==> src/rtl/clock_time_setter_if.sv <==
// Button, running-time and edit/commit signals shared by the time setter and its neighbours.
// Buttons are raw active-low pins, all time digits are BCD.
interface clock_time_setter_if;
   logic       btn_mode;
   logic       btn_up;
   logic       btn_down;
   logic [3:0] cur_hour_tens;
   logic [3:0] cur_hour_units;
   logic [3:0] cur_min_tens;
   logic [3:0] cur_min_units;
   logic [3:0] set_hour_tens;
   logic [3:0] set_hour_units;
   logic [3:0] set_min_tens;
   logic [3:0] set_min_units;
   logic       load;
   logic       editing;
   logic [1:0] field;

   modport dut (
      input  btn_mode, btn_up, btn_down,
      input  cur_hour_tens, cur_hour_units, cur_min_tens, cur_min_units,
      output set_hour_tens, set_hour_units, set_min_tens, set_min_units,
      output load, editing, field
   );

   modport tb (
      output btn_mode, btn_up, btn_down,
      output cur_hour_tens, cur_hour_units, cur_min_tens, cur_min_units,
      input  set_hour_tens, set_hour_units, set_min_tens, set_min_units,
      input  load, editing, field
   );
endinterface

==> src/rtl/clock_time_setter.sv <==
// Debounced three-button HH:MM editor; press reaches the FSM 2+DEBOUNCE_CYCLES+1 cycles after the pin settles.
// No backpressure: load is a one-cycle strobe the counters must take, events in RUN/COMMIT are dropped.
module clock_time_setter #(
   parameter int unsigned DEBOUNCE_CYCLES = 1000000,
   parameter int unsigned TIMEOUT_CYCLES  = 500000000
) (
   input  logic              clk_i,
   input  logic              rst_ni,
   clock_time_setter_if.dut  bus
);
   localparam int DB_W = $clog2(DEBOUNCE_CYCLES + 1);
   localparam int TO_W = $clog2(TIMEOUT_CYCLES + 1);
   localparam logic [DB_W-1:0] DB_LAST = DB_W'(DEBOUNCE_CYCLES - 1);
   localparam logic [TO_W-1:0] TO_LAST = TO_W'(TIMEOUT_CYCLES - 1);

   typedef enum logic [1:0] {RUN, EDIT_HOUR, EDIT_MIN, COMMIT} state_t;

   // Bit 2 = mode, bit 1 = up, bit 0 = down.
   logic [2:0]      btn_raw;
   logic [2:0]      sync0_q, sync1_q;
   logic [2:0]      deb_q, deb_d;
   logic [2:0]      ev_q, ev_d;
   logic [DB_W-1:0] cnt_q [3];
   logic [DB_W-1:0] cnt_d [3];

   assign btn_raw = {bus.btn_mode, bus.btn_up, bus.btn_down};

   always_comb begin
      deb_d = deb_q;
      for (int i = 0; i < 3; i++) begin
         cnt_d[i] = '0;
         if (sync1_q[i] != deb_q[i]) begin
            if (cnt_q[i] == DB_LAST) deb_d[i] = sync1_q[i];
            else                     cnt_d[i] = cnt_q[i] + DB_W'(1);
         end
      end
      ev_d = deb_q & ~deb_d;
   end

   always_ff @(posedge clk_i or negedge rst_ni) begin
      if (!rst_ni) begin
         sync0_q <= '1;
         sync1_q <= '1;
         deb_q   <= '1;
         ev_q    <= '0;
         for (int i = 0; i < 3; i++) cnt_q[i] <= '0;
      end else begin
         sync0_q <= btn_raw;
         sync1_q <= sync0_q;
         deb_q   <= deb_d;
         ev_q    <= ev_d;
         for (int i = 0; i < 3; i++) cnt_q[i] <= cnt_d[i];
      end
   end

   logic ev_mode, ev_up, ev_down;
   assign ev_mode = ev_q[2];
   assign ev_up   = ev_q[1];
   assign ev_down = ev_q[0];

   // Values packed {tens, units}.
   function automatic logic [7:0] bcd_inc(input logic [7:0] v, input logic [3:0] t_max, input logic [3:0] u_max);
      if (v[7:4] == t_max && v[3:0] == u_max) return 8'h00;
      if (v[3:0] == 4'd9)                     return {v[7:4] + 4'd1, 4'd0};
      return {v[7:4], v[3:0] + 4'd1};
   endfunction

   function automatic logic [7:0] bcd_dec(input logic [7:0] v, input logic [3:0] t_max, input logic [3:0] u_max);
      if (v == 8'h00)        return {t_max, u_max};
      if (v[3:0] == 4'd0)    return {v[7:4] - 4'd1, 4'd9};
      return {v[7:4], v[3:0] - 4'd1};
   endfunction

   logic       hour_ok, min_ok;
   logic [7:0] hour_cap, min_cap;

   assign hour_ok  = (bus.cur_hour_units <= 4'd9) &&
                     ((bus.cur_hour_tens < 4'd2) || (bus.cur_hour_tens == 4'd2 && bus.cur_hour_units <= 4'd3));
   assign min_ok   = (bus.cur_min_tens <= 4'd5) && (bus.cur_min_units <= 4'd9);
   assign hour_cap = hour_ok ? {bus.cur_hour_tens, bus.cur_hour_units} : 8'h00;
   assign min_cap  = min_ok  ? {bus.cur_min_tens,  bus.cur_min_units}  : 8'h00;

   state_t          state_q;
   logic [7:0]      hour_q, min_q;
   logic            load_q, editing_q;
   logic [1:0]      field_q;
   logic [TO_W-1:0] tmo_q;

   always_ff @(posedge clk_i or negedge rst_ni) begin
      if (!rst_ni) begin
         state_q   <= RUN;
         hour_q    <= 8'h00;
         min_q     <= 8'h00;
         load_q    <= 1'b0;
         editing_q <= 1'b0;
         field_q   <= 2'd0;
         tmo_q     <= '0;
      end else begin
         load_q <= 1'b0;
         case (state_q)
            RUN: begin
               if (ev_mode) begin
                  hour_q    <= hour_cap;
                  min_q     <= min_cap;
                  state_q   <= EDIT_HOUR;
                  editing_q <= 1'b1;
                  field_q   <= 2'd1;
                  tmo_q     <= '0;
               end
            end
            EDIT_HOUR, EDIT_MIN: begin
               if (ev_mode) begin
                  tmo_q <= '0;
                  if (state_q == EDIT_HOUR) begin
                     state_q <= EDIT_MIN;
                     field_q <= 2'd2;
                  end else begin
                     state_q   <= COMMIT;
                     load_q    <= 1'b1;
                     editing_q <= 1'b0;
                     field_q   <= 2'd0;
                  end
               end else if (ev_up || ev_down) begin
                  // Coincident up+down cancel out but still count as activity.
                  tmo_q <= '0;
                  if (ev_up ^ ev_down) begin
                     if (state_q == EDIT_HOUR)
                        hour_q <= ev_up ? bcd_inc(hour_q, 4'd2, 4'd3) : bcd_dec(hour_q, 4'd2, 4'd3);
                     else
                        min_q  <= ev_up ? bcd_inc(min_q, 4'd5, 4'd9) : bcd_dec(min_q, 4'd5, 4'd9);
                  end
               end else if (tmo_q == TO_LAST) begin
                  state_q   <= RUN;
                  editing_q <= 1'b0;
                  field_q   <= 2'd0;
                  tmo_q     <= '0;
               end else begin
                  tmo_q <= tmo_q + TO_W'(1);
               end
            end
            COMMIT:  state_q <= RUN;
            default: state_q <= RUN;
         endcase
      end
   end

   assign bus.set_hour_tens  = hour_q[7:4];
   assign bus.set_hour_units = hour_q[3:0];
   assign bus.set_min_tens   = min_q[7:4];
   assign bus.set_min_units  = min_q[3:0];
   assign bus.load           = load_q;
   assign bus.editing        = editing_q;
   assign bus.field          = field_q;
endmodule

==> src/flat_wrapper.sv <==
// flat-port wrapper written by rule: the top's interface ports become plain ports
module clock_time_setter_flat 
#(
   parameter int unsigned DEBOUNCE_CYCLES = 1000000,
   parameter int unsigned TIMEOUT_CYCLES  = 500000000
)
  (clk_i, rst_ni, bus_btn_mode, bus_btn_up, bus_btn_down, bus_cur_hour_tens, bus_cur_hour_units, bus_cur_min_tens, bus_cur_min_units, bus_set_hour_tens, bus_set_hour_units, bus_set_min_tens, bus_set_min_units, bus_load, bus_editing, bus_field);
  clock_time_setter_if bus_i ();
  input  logic clk_i;
  input  logic rst_ni;
  input wire logic [$bits(bus_i.btn_mode)-1:0] bus_btn_mode;
  input wire logic [$bits(bus_i.btn_up)-1:0] bus_btn_up;
  input wire logic [$bits(bus_i.btn_down)-1:0] bus_btn_down;
  input wire logic [$bits(bus_i.cur_hour_tens)-1:0] bus_cur_hour_tens;
  input wire logic [$bits(bus_i.cur_hour_units)-1:0] bus_cur_hour_units;
  input wire logic [$bits(bus_i.cur_min_tens)-1:0] bus_cur_min_tens;
  input wire logic [$bits(bus_i.cur_min_units)-1:0] bus_cur_min_units;
  output wire logic [$bits(bus_i.set_hour_tens)-1:0] bus_set_hour_tens;
  output wire logic [$bits(bus_i.set_hour_units)-1:0] bus_set_hour_units;
  output wire logic [$bits(bus_i.set_min_tens)-1:0] bus_set_min_tens;
  output wire logic [$bits(bus_i.set_min_units)-1:0] bus_set_min_units;
  output wire logic [$bits(bus_i.load)-1:0] bus_load;
  output wire logic [$bits(bus_i.editing)-1:0] bus_editing;
  output wire logic [$bits(bus_i.field)-1:0] bus_field;
  assign bus_i.btn_mode = bus_btn_mode;
  assign bus_i.btn_up = bus_btn_up;
  assign bus_i.btn_down = bus_btn_down;
  assign bus_i.cur_hour_tens = bus_cur_hour_tens;
  assign bus_i.cur_hour_units = bus_cur_hour_units;
  assign bus_i.cur_min_tens = bus_cur_min_tens;
  assign bus_i.cur_min_units = bus_cur_min_units;
  assign bus_set_hour_tens = bus_i.set_hour_tens;
  assign bus_set_hour_units = bus_i.set_hour_units;
  assign bus_set_min_tens = bus_i.set_min_tens;
  assign bus_set_min_units = bus_i.set_min_units;
  assign bus_load = bus_i.load;
  assign bus_editing = bus_i.editing;
  assign bus_field = bus_i.field;
  clock_time_setter #(.DEBOUNCE_CYCLES(DEBOUNCE_CYCLES), .TIMEOUT_CYCLES(TIMEOUT_CYCLES)) u_core (.clk_i(clk_i), .rst_ni(rst_ni), .bus(bus_i));
endmodule
==> config.mk <==
export PLATFORM = asap7
export DESIGN_NAME = clock_time_setter_flat
export DESIGN_NICKNAME = d
export VERILOG_FILES = /design/src/rtl/clock_time_setter_if.sv /design/src/rtl/clock_time_setter.sv /design/src/flat_wrapper.sv
export SDC_FILE = /design/constraint.sdc
export NUM_CORES = 1
export LEC_CHECK = 0
export BUFFER_PORTS_ARGS = -buffer_cell BUFx2_ASAP7_75t_R
export CORE_MARGIN = 1
export CORE_UTILIZATION = 46
export CORNER = BC
export DETAILED_ROUTE_END_ITERATION = 8
export GPL_ROUTABILITY_DRIVEN = 0
export SETUP_SLACK_MARGIN = 5.0
export SLEW_MARGIN = 30
export SYNTH_ARGS = -nofsm -noshare
export SYNTH_HDL_FRONTEND = slang
export SYNTH_SLANG_ARGS = --single-unit
export TNS_END_PERCENT = 30
==> constraint.sdc <==
# times in ps, capacitances in fF
create_clock -name clk_i -period 315 [get_ports clk_i]
set_clock_uncertainty 10 [all_clocks]
set_input_delay 47.25 -clock clk_i [delete_from_list [all_inputs] [get_ports clk_i]]
set_output_delay 47.25 -clock clk_i [all_outputs]
set_load 3 [all_outputs]
# Word-level counts from Yosys, hierarchy flattened
# Index checks and enable logic that the tools add are counted.
# word_totals
ff_bits	123
n_memories	0
latchBits	0
rom_bits	0
out_inout_bits	20
input_bits	21
ramBits	0
# classes
div	0
magnitude_cmp	5
muxes	119
bitwise_logic	3
mul	0
n_shift	0
n_reduce_logical	22
n_eq_ne	29
n_addsub	12
# ops
operator	count
$mux W8	30
$mux W20	6
$mux W29	4
$mux W1	67
$add A20 B1 Y20 const B	3
$eq A20 B20 Y1 const B	3
$pmux W29 S2	1
$pmux W8 S2	2
$add A29 B1 Y29 const B	1
$eq A29 B29 Y1 const B	1
$add A4 B1 Y4 const B	4
$logic_not A8 Y1	2
$reduce_and A8 Y1	2
$sub A4 B1 Y4 const B	4
$eq A4 B2 Y1 const B	3
$mux W2	6
$reduce_and A6 Y1	2
$eq A4 B4 Y1 const B	2
$le A4 B4 Y1 const B	2
$logic_not A4 Y1	2
$ne A2 B1 Y1 const B	4
$ne A4 B1 Y1 const B	2
$ne A4 B4 Y1 const B	2
$pmux W2 S3	1
other kinds (25)	34

# Depth between registers and ports, before layout
# Gate-level depths: netlist (run 1).
# logic_depth
word_depth	22
depth_mapped	8

# Worst setup path before layout (run 1)
# No wires, ideal clock.
# synth_path
path_kind	register to register
start	register u_core.cnt_q[40] (netlist bit)
end	register u_core.cnt_q[56] (netlist bit)
t_arrival_ps	221.3
t_required_ps	290.3
stages_incl_launch_ff	8
period_less_slack_ps	246.0
setup_slack_ps	69.0
path_cell_list	DFFASRHQNx1 -> OR5x1 -> BUFx3 -> OR5x1 -> BUFx6f -> OR3x2 -> XOR2x2 -> AND2x2
# synth_rtl
item	line	source
from (decl)	clock_time_setter.sv:23	logic [DB_W-1:0] cnt_q [3];

==> results.md, run 1 <==
- Status: finished, violations left
- Failing checks: negative hold slack
- Std cell rows: 55
- Compound-Gate Fraction of Synth Area: 0.1400
- N_diodes: 0
- Global-route wire length before repair: approximately 3 mm
- Simple-gate share of the synthesized area: 0.3018
- Net Switching: approximately 300 uW
- Via/cell ratio: between 7 and 8
- Gate Count Post-Synth: between 700 and 800
- Share of cells above drive strength 1: 0.2719
- Max frequency: 3703 MHz
- Number of buffers added on ports: 40
- DR vias: between 7,000 and 8,000
- Setup repair after global routing missed its margin: false
- Dpl hpwl: between 1 and 1.5 mm
- Worst rel slew slack: 0.4555
- Chip width: 16.99 um
- Power per cell area: 9219 nW/um^2
- Total negative setup slack: 0 ps
- Die area: approximately 290 um^2
- Final #Nets: between 800 and 900
- Largest net degree at the start of global routing: 52
- Final Max Slew Viols: 0
- Area Overhead vs Synth: 15.46%
- Largest family of logic cells by synthesized area: simple AND/OR/NAND/NOR gates
- Gate power share: 0.053
- Initial Util: 0.4652
- Seq cells post-synth: about 120
- Peak VDD IR: between 3 and 4 mV
- Dominant synthesized flop cell: DFFASRHQNx1
- Post-Syn Area: 103.3 um^2
- CTS clk-pin slew, worst paths: about 12 ps
- Crit-path max FO: 10
- Net Sw Frac: 0.2724
- HP Class: in2async
- Critical Path Max Stage Delay: between 60 and 70 ps
- Final Setup Violations: 0
- GRT Overall Usage: 0.07964
- Worst-path cell chain: OR5x1 > OR5x1 > OR3x2 > XOR2x2 > AND2x2
- Clock Power Share: 0.632
- CP endpoint kind: flip-flop
- Worst path arrival time: just over 300 ps
- CTS tree: built
- TritonRoute pass-1 iters: 3
- Core footprint: about 220 um^2
- Sequential area share after synthesis: 0.4512
- Pwr Total: 1.100 mW
- Maxcap violations: 0
- Maximum clock path buffer count: 2
- Post-DRT Antenna Nets: 0
- Static Leak: just over 60 nW
- Grt ovf: 0
- DRC: 0
- Main area contributors after synthesis: DFFASRHQNx1 45%, AND3x1 6.1%, XOR2x2 4.5%
- Postcts setup bufs: 0
- Share of the synthesized area in the top cell type: 0.4512
- Clk sinks: between 100 and 150
- I/O Pins: between 40 and 50
- Worst Max-Slew Pin Slew: about 170 ps
- Die height: between 15 and 20 um
- Slowest cell on crit path: OR5x1
- Skew-Pair Late Insertion Delay: about 62 ps
- Drt wl/cell: roughly 1.8 um
- CTS H-Tree Depth: 4
- CTS Root Cell: BUFx4
- # resized after CTS: 0
- Syn Area/Cell: approximately 0.15 um^2
- Filler instances: between 1,000 and 1,500
- Int Pwr: between 800 and 900 uW
- Worst Path Required: 351 ps
- Sequential power share: 0.315
- Post-synth top area cell: DFFASRHQNx1
- Startpoint types: flip-flop
- Hold WS: -1.085 ps
- Adder-cell share of the synthesized area: 0
- DR iter-0 viols: 177
- Vias in the first global route: approximately 6,600
- Final Hold Fails: 1
- Distinct cell type count after synthesis: 38
- Synth Warn #: 1
- Cts bufs inserted: 17
- Kind of critical path: reg2reg
- Post-layout minimum cycle time: 270.1 ps
- Total wire length: about 1.8 mm
- Top cell by count, worst path: OR5x1
- Hold bufs inserted after CTS: 12
- Post-synthesis xor/xnor area fraction: 0.05770
- Async set or reset register ratio after synthesis: 1.000
- Final Cycle Share: 0.8574
through the flow:
step                      cells  worst slack (ps)  utilization  instance area, um^2
after floorplan             832             69.04            -                108.7
after global placement      954             52.67       0.5080                112.8
after detailed placement    954             49.79       0.5080                112.8
after CTS                   998             46.50       0.5365                119.2
after global routing       1000             37.78       0.5372                119.3
final                      1000             44.91       0.5372                119.3
path summary, 6_finish.rpt:
| check | start | to | slack [ps] | cells after the start |
|---|---|---|---|---|
| worst max register to register | u_core.cnt_q[40] | u_core.cnt_q[56] | 45 | 5 |
| min in group clk_i | bus_cur_min_units[3] | u_core.min_q[3] | 4 | 4 |
| worst min register to register | u_core.sync0_q[0] | u_core.sync1_q[0] | 21 | 1 |
| max in group asynchronous | rst_ni | u_core.cnt_q[13] | 198 | 3 |
| worst max-delay path | u_core.cnt_q[40] | u_core.cnt_q[56] | 45 | 5 |
| worst min-delay path | rst_ni | u_core.min_q[4] | -1 | 2 |
cell usage after synthesis (9+ instances only):
| cell | number |
|---|---|
| AND2x2 | 44 |
| AND3x1 | 72 |
| AND4x1 | 16 |
| AND5x1 | 9 |
| AO21x1 | 24 |
| AOI21x1 | 9 |
| BUFx2 | 29 |
| DFFASRHQNx1 | 123 |
| INVx1 | 50 |
| NAND2x1 | 52 |
| NOR2x1 | 18 |
| OA211x2 | 16 |
| OA21x2 | 22 |
| OAI21x1 | 36 |
| OR2x2 | 16 |
| OR3x1 | 50 |
| OR4x1 | 29 |
| OR5x1 | 17 |
| XOR2x2 | 29 |
flip-flops by register name, summed over array words and instances (netlist names), 2 cells and up:
name,flops
u_core.bus.field,2
u_core.cnt_q,60
u_core.deb_q,3
u_core.ev_q,3
u_core.hour_q,8
u_core.min_q,8
u_core.state_q,2
u_core.sync0_q,3
u_core.sync1_q,3
u_core.tmo_q,29
per-layer routing:
metal	vias up	wire [um]	GRT usage
M1	2737	-	-
M2	4143	754	0.1901
M3	282	927	0.1611
M4	36	116	0.01994
M5	0	32	0.01895
M6	0	0	0
M7	-	0	0
power by group through the flow:
stage / clock network (mW) / logic [mW] / registers (mW)
global placement: 0 / 0.0539 / 0.354
floorplan: 0 / 0.0325 / 0.354
finish: 0.695 / 0.0580 / 0.347
detailed placement: 0 / 0.0541 / 0.354
global route: 0.724 / 0.0621 / 0.347
CTS: 0.704 / 0.0575 / 0.347
cells by family (layout without fill, tap and decap cells):
| family | Yosys count | after routing |
|---|---|---|
| AND/OR/NAND/NOR | 335 | 335 |
| other | 1 | 123 |
| buffers and inverters | 87 | 145 |
| AO/OA/AOI/OAI | 127 | 127 |
| XOR/XNOR | 37 | 37 |
| flip-flops | 123 | 123 |
layout by cell type (no fill, tap or decap), drive strengths merged, types with 4 or more instances in the layout:
master and instances:
AOI21 9, NOR2 18, OA21 22, OA211 16, BUF 88, AND2 44, DFFASRHQN 123, AND5 9
XNOR2 8, INV 57, OAI21 36, OR4 33, XOR2 29, AO21 24, NAND2 52, OR2 16
OR5 17, AND4 16, AND3 73, AOI22 4, TIEHI 123, OR3 55, AO221 4
worst max-delay path, delay by kind of cell, from the launching register on:
family                    cells  cell delay (ps)
and+or+nand+nor               4              163
DFF                           1               53
xor gates and xnor gates      1               26
layout make-up:
class                      count  area, um^2  share of cell area
clock buffer                  25       4.855             0.04069
clock inverter                 7      0.5978            0.005010
inverter                      50       2.187             0.01833
multi-input combinational    499       51.61              0.4326
sequential                   123       46.63              0.3908
tap                          110       3.208             0.02688
tie                          123       5.380             0.04509
timing repair buffer          63       4.855             0.04069
(Power assumes the default switching activity.)
==> run 2: changes to the inputs <==
clock period = 310 ps   (was 315 ps; I/O delays follow)
==> run 2 against run 1 <==
Effect of this change:
- the run now ends clean
- critical path depth grew 1
- count of clock-buffer cells in the layout is the same
- global-route usage is 0.11 points higher
- non-clock buffer count increased by 4
- register-to-register slack got worse by 5 ps
==> results.md, run 2 (synthesis gave the netlist of run 1 again) <==
- Worst-path cell chain: OR3x1 > OR5x1 > OR3x1 > BUFx3 > OAI21x1 > AND3x1
- Static Leak: 61.40 nW (+0.80%)
- Worst rel slew slack: 0.5474 (+0.09194)
- Clk sinks: 123 (unchanged)
- Final Setup Violations: 0 (unchanged)
- Worst setup path start: u_core.tmo_q[1]
- Total negative setup slack: 0 ps (unchanged)
- Final WS setup: 39.99 ps (-4.920 ps)
- Grt ovf: 0 (unchanged)
- Cts bufs inserted: 17 (unchanged)
- CTS tree: built
- Hold bufs inserted after CTS: 14 (+2)
- Post-layout minimum cycle time: 270.0 ps (-0.08000 ps)
- Buf/Inv on CP: 1 (+1)
- Final core occ: 0.5386 (+0.001444)
- Dpl hpwl: 1.319 mm (+1.4%)
- Worst R2R End: u_core.tmo_q[28]
- Filler instances: 1,155 (-0.26%)
- Final #Nets: 902 (+0.45%)
- TritonRoute pass-1 iters: 4 (+1)
- HP Class: in2reg
- Hold Crit Depth: 3
- Final Hold Fails: 0 (-1)
- Crit-path max FO: 14 (+4)
- GRT Overall Usage: 0.08079 (+0.001145)
- Largest register FFs: 60 (unchanged)
- CP endpoint: u_core.tmo_q[28]
- Global-route wire length before repair: 3.113 mm (+1.9%)
- Peak VDD IR: 4.425 mV (+26%)
- Final Cycle Share: 0.8710 (+0.01357)
- Setup repair after global routing missed its margin: false
- DR vias: 7,247 (+0.68%)
- Maximum clock path buffer count: 2 (unchanged)
- Startpoint types: flip-flop
- Pre-CTS setup slack: 44.46 ps (-5.332 ps)
- Skew-Pair Late Insertion Delay: 62 ps (about the same)
- Fin area: 119.6 um^2 (+0.27%)
- # resized after CTS: 0 (unchanged)
- Maxcap violations: 0 (unchanged)
- Top cell by count, worst path: OR3x1
- Core footprint: 222.1 um^2 (unchanged)
- I/O Pins: 41 (unchanged)
- DR iter-0 viols: 174 (-1.7%)
- Slowest cell on crit path: OR5x1
- DRC: 0 (unchanged)
- Worst Min Path Start: bus_cur_hour_units[0]
- Worst Max-Slew Pin Slew: 144.8 ps (-29.42 ps)
- Reg2Reg Setup Slack: 40 ps (-5 ps)
- Die area: 288.6 um^2 (unchanged)
- N_diodes: 0 (unchanged)
- Share of cells above drive strength 1: 0.2752 (+0.003258)
- Most frequent cells in the layout: 123 x DFFASRHQNx1, 123 x TIEHIx1, 72 x AND3x1
- Critical Path Max Stage Delay: 62 ps (about the same)
- Die height: 16.99 um (unchanged)
- WP depth: 6 (+1)
- Area Overhead vs Synth: 15.77%
- Most flops, register: u_core.cnt_q
- Worst path arrival time: 305 ps (-2 ps)
- Postcts setup bufs: 0 (unchanged)
- CTS Root Cell: BUFx4
- Drt wl/cell: 1.845 um (+0.80%)
- Max frequency: 3704 MHz (about the same)
- Final Max Slew Viols: 0 (unchanged)
- CTS H-Tree Depth: 4 (unchanged)
- Pwr Total: 1.119 mW (+1.7%)
- Power per cell area: 9355 nW/um^2 (+1.5%)
- Origin of the critical flop-to-flop path: u_core.tmo_q[1]
- Std cell rows: 55 (unchanged)
- Via/cell ratio: 7.218 (+0.28%)
- Top flop regs: u_core.cnt_q x60, u_core.tmo_q x29
- Largest delay contributor family on the critical path: simple AND/OR/NAND/NOR gates
- Vias in the first global route: 6,740 (+1.8%)
- Initial Util: 0.4652 (unchanged)
- Largest net degree at the start of global routing: 45 (-13%)
- Number of buffers added on ports: 40 (unchanged)
- Kind of critical path: reg2reg
- DP Area: 113.1 um^2 (+0.26%)
- Total wire length: 1.852 mm (+1.2%)
- Status: finished clean
- Worst Path Required: 345 ps (-6 ps)
- FF-to-FF path depth: 6 (+1)
- CTS clk-pin slew, worst paths: 11 ps (about the same)
- CP endpoint kind: flip-flop
- Chip width: 16.99 um (unchanged)
- Post-DRT Antenna Nets: 0 (unchanged)
==> run 2: changes by cell type in the layout (fill, tap and decap cells not counted), sizes merged <==
| cell | delta |
|---|---|
| BUF | +4 |
==> run 2: how the worst min path moves through the flow <==
stage / to / slack (ps)
finish: u_core.hour_q[0] / 3
CTS: u_core.hour_q[0] / 0.5
global route: u_core.hour_q[0] / 0.1
global placement: u_core.sync1_q[1] / 21
floorplan: u_core.deb_q[0] / 11
detailed placement: u_core.sync1_q[0] / 21
==> run 2: per-layer routing <==
layer	up-vias	routed length (um)	track usage
M7	-	0	0
M6	0	0	0
M5	0	35	0.01895
M4	35	138	0.01952
M3	337	957	0.1664
M2	4128	721	0.1898
M1	2747	-	-
==> run 2: cell type report <==
| cell class | instances | area [um^2] | area share |
|---|---|---|---|
| well taps | 110 | 3.208 | 0.02681 |
| inverters | 50 | 2.187 | 0.01828 |
| multi-input cells | 499 | 51.61 | 0.4314 |
| tie cells | 123 | 5.380 | 0.04497 |
| clock buffers | 25 | 4.899 | 0.04095 |
| clock inverters | 7 | 0.5832 | 0.004875 |
| flip-flops and latches | 123 | 46.63 | 0.3897 |
| repair buffers | 67 | 5.147 | 0.04302 |
==> run 2: tightest hold or removal path, stage by stage <==
cell	delay (ps)
BUFx2	10
AO221x1	16
OA21x2	12
==> run 2: metrics by stage <==
step	std cells	hold WS, ps
4_1_cts	1004	0.5377
5_1_grt	1004	0.1072
3_3_place_gp	958	21.26
2_1_floorplan	832	10.71
6_report	1004	2.859
3_5_place_dp	958	21.41
==> run 2: where the power goes <==
part	leakage, nW	switching (mW)	total [mW]	internal [mW]
logic	43.9	0.0395	0.0593	0.0198
clock network	5.04	0.258	0.708	0.450
registers	12.5	0.00608	0.352	0.346
==> run 3: changes to the inputs <==
==> constraint.sdc (replaced) <==
# times in ps, capacitances in fF
create_clock -name clk_i -period 310 [get_ports clk_i]
set_clock_uncertainty 10 [all_clocks]
set_input_delay 31 -clock clk_i [delete_from_list [all_inputs] [get_ports clk_i]]
set_output_delay 31 -clock clk_i [all_outputs]
set_load 3 [all_outputs]
==> run 3 against run 2 <==
Effect of this change:
- final area up 1.9%
- core utilization rose by 1.0 points
- clock power rose by 1%
- die area unchanged
- fmax down 0.62%
- critical endpoint unchanged
- largest power group unchanged
- highest routed layer unchanged
==> results.md, run 3 (synthesis gave the netlist of run 1 again) <==
- Cts bufs inserted: 17 (unchanged)
- Final std cells w/o fill: 1,033 (+2.9%)
- Final Max Slew Viols: 0 (unchanged)
- Dpl hpwl: 1.334 mm (+1.1%)
- Final Cycle Share: 0.8764 (+0.005411)
- Drt wl/cell: 1.844 um (about the same)
- Max Used Layer: M5
- Initial Util: 0.4652 (unchanged)
- Skew-Pair Late Insertion Delay: 64 ps (+2 ps)
- Setup repair after global routing missed its margin: false
- FF-to-FF path depth: 6 (unchanged)
- Post-DRT Antenna Nets: 0 (unchanged)
- Std cell rows: 55 (unchanged)
- Worst Path Required: 344 ps (about the same)
- Core footprint: 222.1 um^2 (unchanged)
- Kind of critical path: reg2reg
- Number of buffers added on ports: 40 (unchanged)
- Filler instances: 1,156 (+0.087%)
- Max frequency: 3681 MHz (-0.62%)
- Vias in the first global route: 6,718 (-0.33%)
- DR vias: 7,264 (+0.23%)
- Final Setup Violations: 0 (unchanged)
- Startpoint types: flip-flop
- N_diodes: 0 (unchanged)
- Die area: 288.6 um^2 (unchanged)
- Area of the multi-input gates: 51.61 um^2 (unchanged)
- Global-route wire length before repair: 3.125 mm (+0.39%)
- CTS tree: built
- Total negative setup slack: 0 ps (unchanged)
- DR iter-0 viols: 124 (-29%)
- Final WS setup: 38.31 ps (-1.677 ps)
- Grt ovf: 0 (unchanged)
- Most frequent cells in the layout: 123 x DFFASRHQNx1, 123 x TIEHIx1, 84 x BUFx2
- Power per cell area: 9324 nW/um^2 (-0.32%)
- Share of cells above drive strength 1: 0.2979 (+0.02277)
- M4 wire len: 125 um (-9.4%)
- Final Hold Fails: 0 (unchanged)
- Pre-CTS setup slack: 42.92 ps (-1.537 ps)
- Most flops, register: u_core.cnt_q
- Largest net degree at the start of global routing: 29 (-36%)
- Placed Cells: 960 (+0.21%)
- Crit-path max FO: 14 (unchanged)
- Hold Crit Depth: 5 (+2)
- Top flop regs: u_core.cnt_q x60, u_core.tmo_q x29
- CTS clk-pin slew, worst paths: 11 ps (about the same)
- Wl on M2: 759 um (+5.3%)
- FF/Latch Area: 46.63 um^2 (unchanged)
- I/O Pins: 41 (unchanged)
- TritonRoute pass-1 iters: 4 (unchanged)
- Reg2Reg Setup Slack: 38 ps (-2 ps)
- Via/cell ratio: 7.032 (-2.6%)
- Area Overhead vs Synth: 17.95%
- Peak VDD IR: 3.551 mV (-20%)
- CTS H-Tree Depth: 4 (unchanged)
- Maxcap violations: 0 (unchanged)
- Hold WS: 0.1751 ps (-2.683 ps)
- CP endpoint kind: flip-flop
- M3 WL post-DR: 986 um (+3.0%)
- Total wire length: 1.905 mm (+2.9%)
- Chip width: 16.99 um (unchanged)
- CTS Root Cell: BUFx4
- Largest register FFs: 60 (unchanged)
- DP Area: 113.3 um^2 (+0.15%)
- GRT Overall Usage: 0.08176 (+0.0009679)
- Maximum clock path buffer count: 2 (unchanged)
- Clk sinks: 123 (unchanged)
- Fin area: 121.9 um^2 (+1.9%)
- HP Class: in2reg
- Final #Nets: 932 (+3.3%)
- Status: finished clean
- DRC: 0 (unchanged)
- Static Leak: 62.85 nW (+2.4%)
- Die height: 16.99 um (unchanged)
- Worst rel slew slack: 0.6730 (+0.1256)
- Worst path arrival time: 306 ps (about the same)
- Post-layout minimum cycle time: 271.7 ps (+1.677 ps)
- Worst Max-Slew Pin Slew: 104.6 ps (-40.19 ps)
## run 3: layout make-up
cell class	count	share of cell area
clock buffers	28	0.04330
clock inverters	3	0.001914
inverters	50	0.01794
multi-input cells	499	0.4234
flip-flops and latches	123	0.3825
well taps	110	0.02632
tie cells	123	0.04414
repair buffers	97	0.06041
## run 3: per-layer routing
layer / track usage / vias up
M1: - / 2805
M2: 0.1904 / 4132
M3: 0.1701 / 288
M4: 0.01815 / 39
M5: 0.02009 / 0
M6: 0 / 0
M7: 0 / -
## run 3: final timing paths
path,endpoint,start
setup reg to reg,u_core.tmo_q[28],u_core.tmo_q[1]
max in group asynchronous,u_core.cnt_q[39],rst_ni
setup / recovery,u_core.tmo_q[28],u_core.tmo_q[1]
hold / removal,u_core.min_q[2],bus_cur_min_units[2]
hold reg to reg,u_core.sync1_q[1],u_core.sync0_q[1]
min in group asynchronous,u_core.sync0_q[2],rst_ni
## run 3: repair_timing
item / CTS / global route
setup buffers: 0 / 0
hold buffers: 37 / 5
resized for setup: 0 / 0
endpoints found under the hold margin: 53 / 5
## run 3: per-stage QoR
step,total power [mW],util
after detailed placement,0.4161,0.5101
final,1.137,0.5487
after global placement,0.4154,0.5101
after global routing,1.170,0.5487
after CTS,1.144,0.5471
after floorplan,0.3923,-
## run 3: worst max-delay path: stages, from the launching register on
cell	delay [ps]
DFFASRHQNx1	49
OR3x1	28
OR5x1	61
OR3x1	45
BUFx3	28
OAI21x1	12
AND3x1	19
## run 3: power breakdown
part | total, mW | leakage (nW) | internal [mW] | switching, mW
registers | 0.352 | 12.5 | 0.346 | 0.00608
clock network | 0.717 | 5.10 | 0.473 | 0.243
logic | 0.0676 | 45.3 | 0.0259 | 0.0416
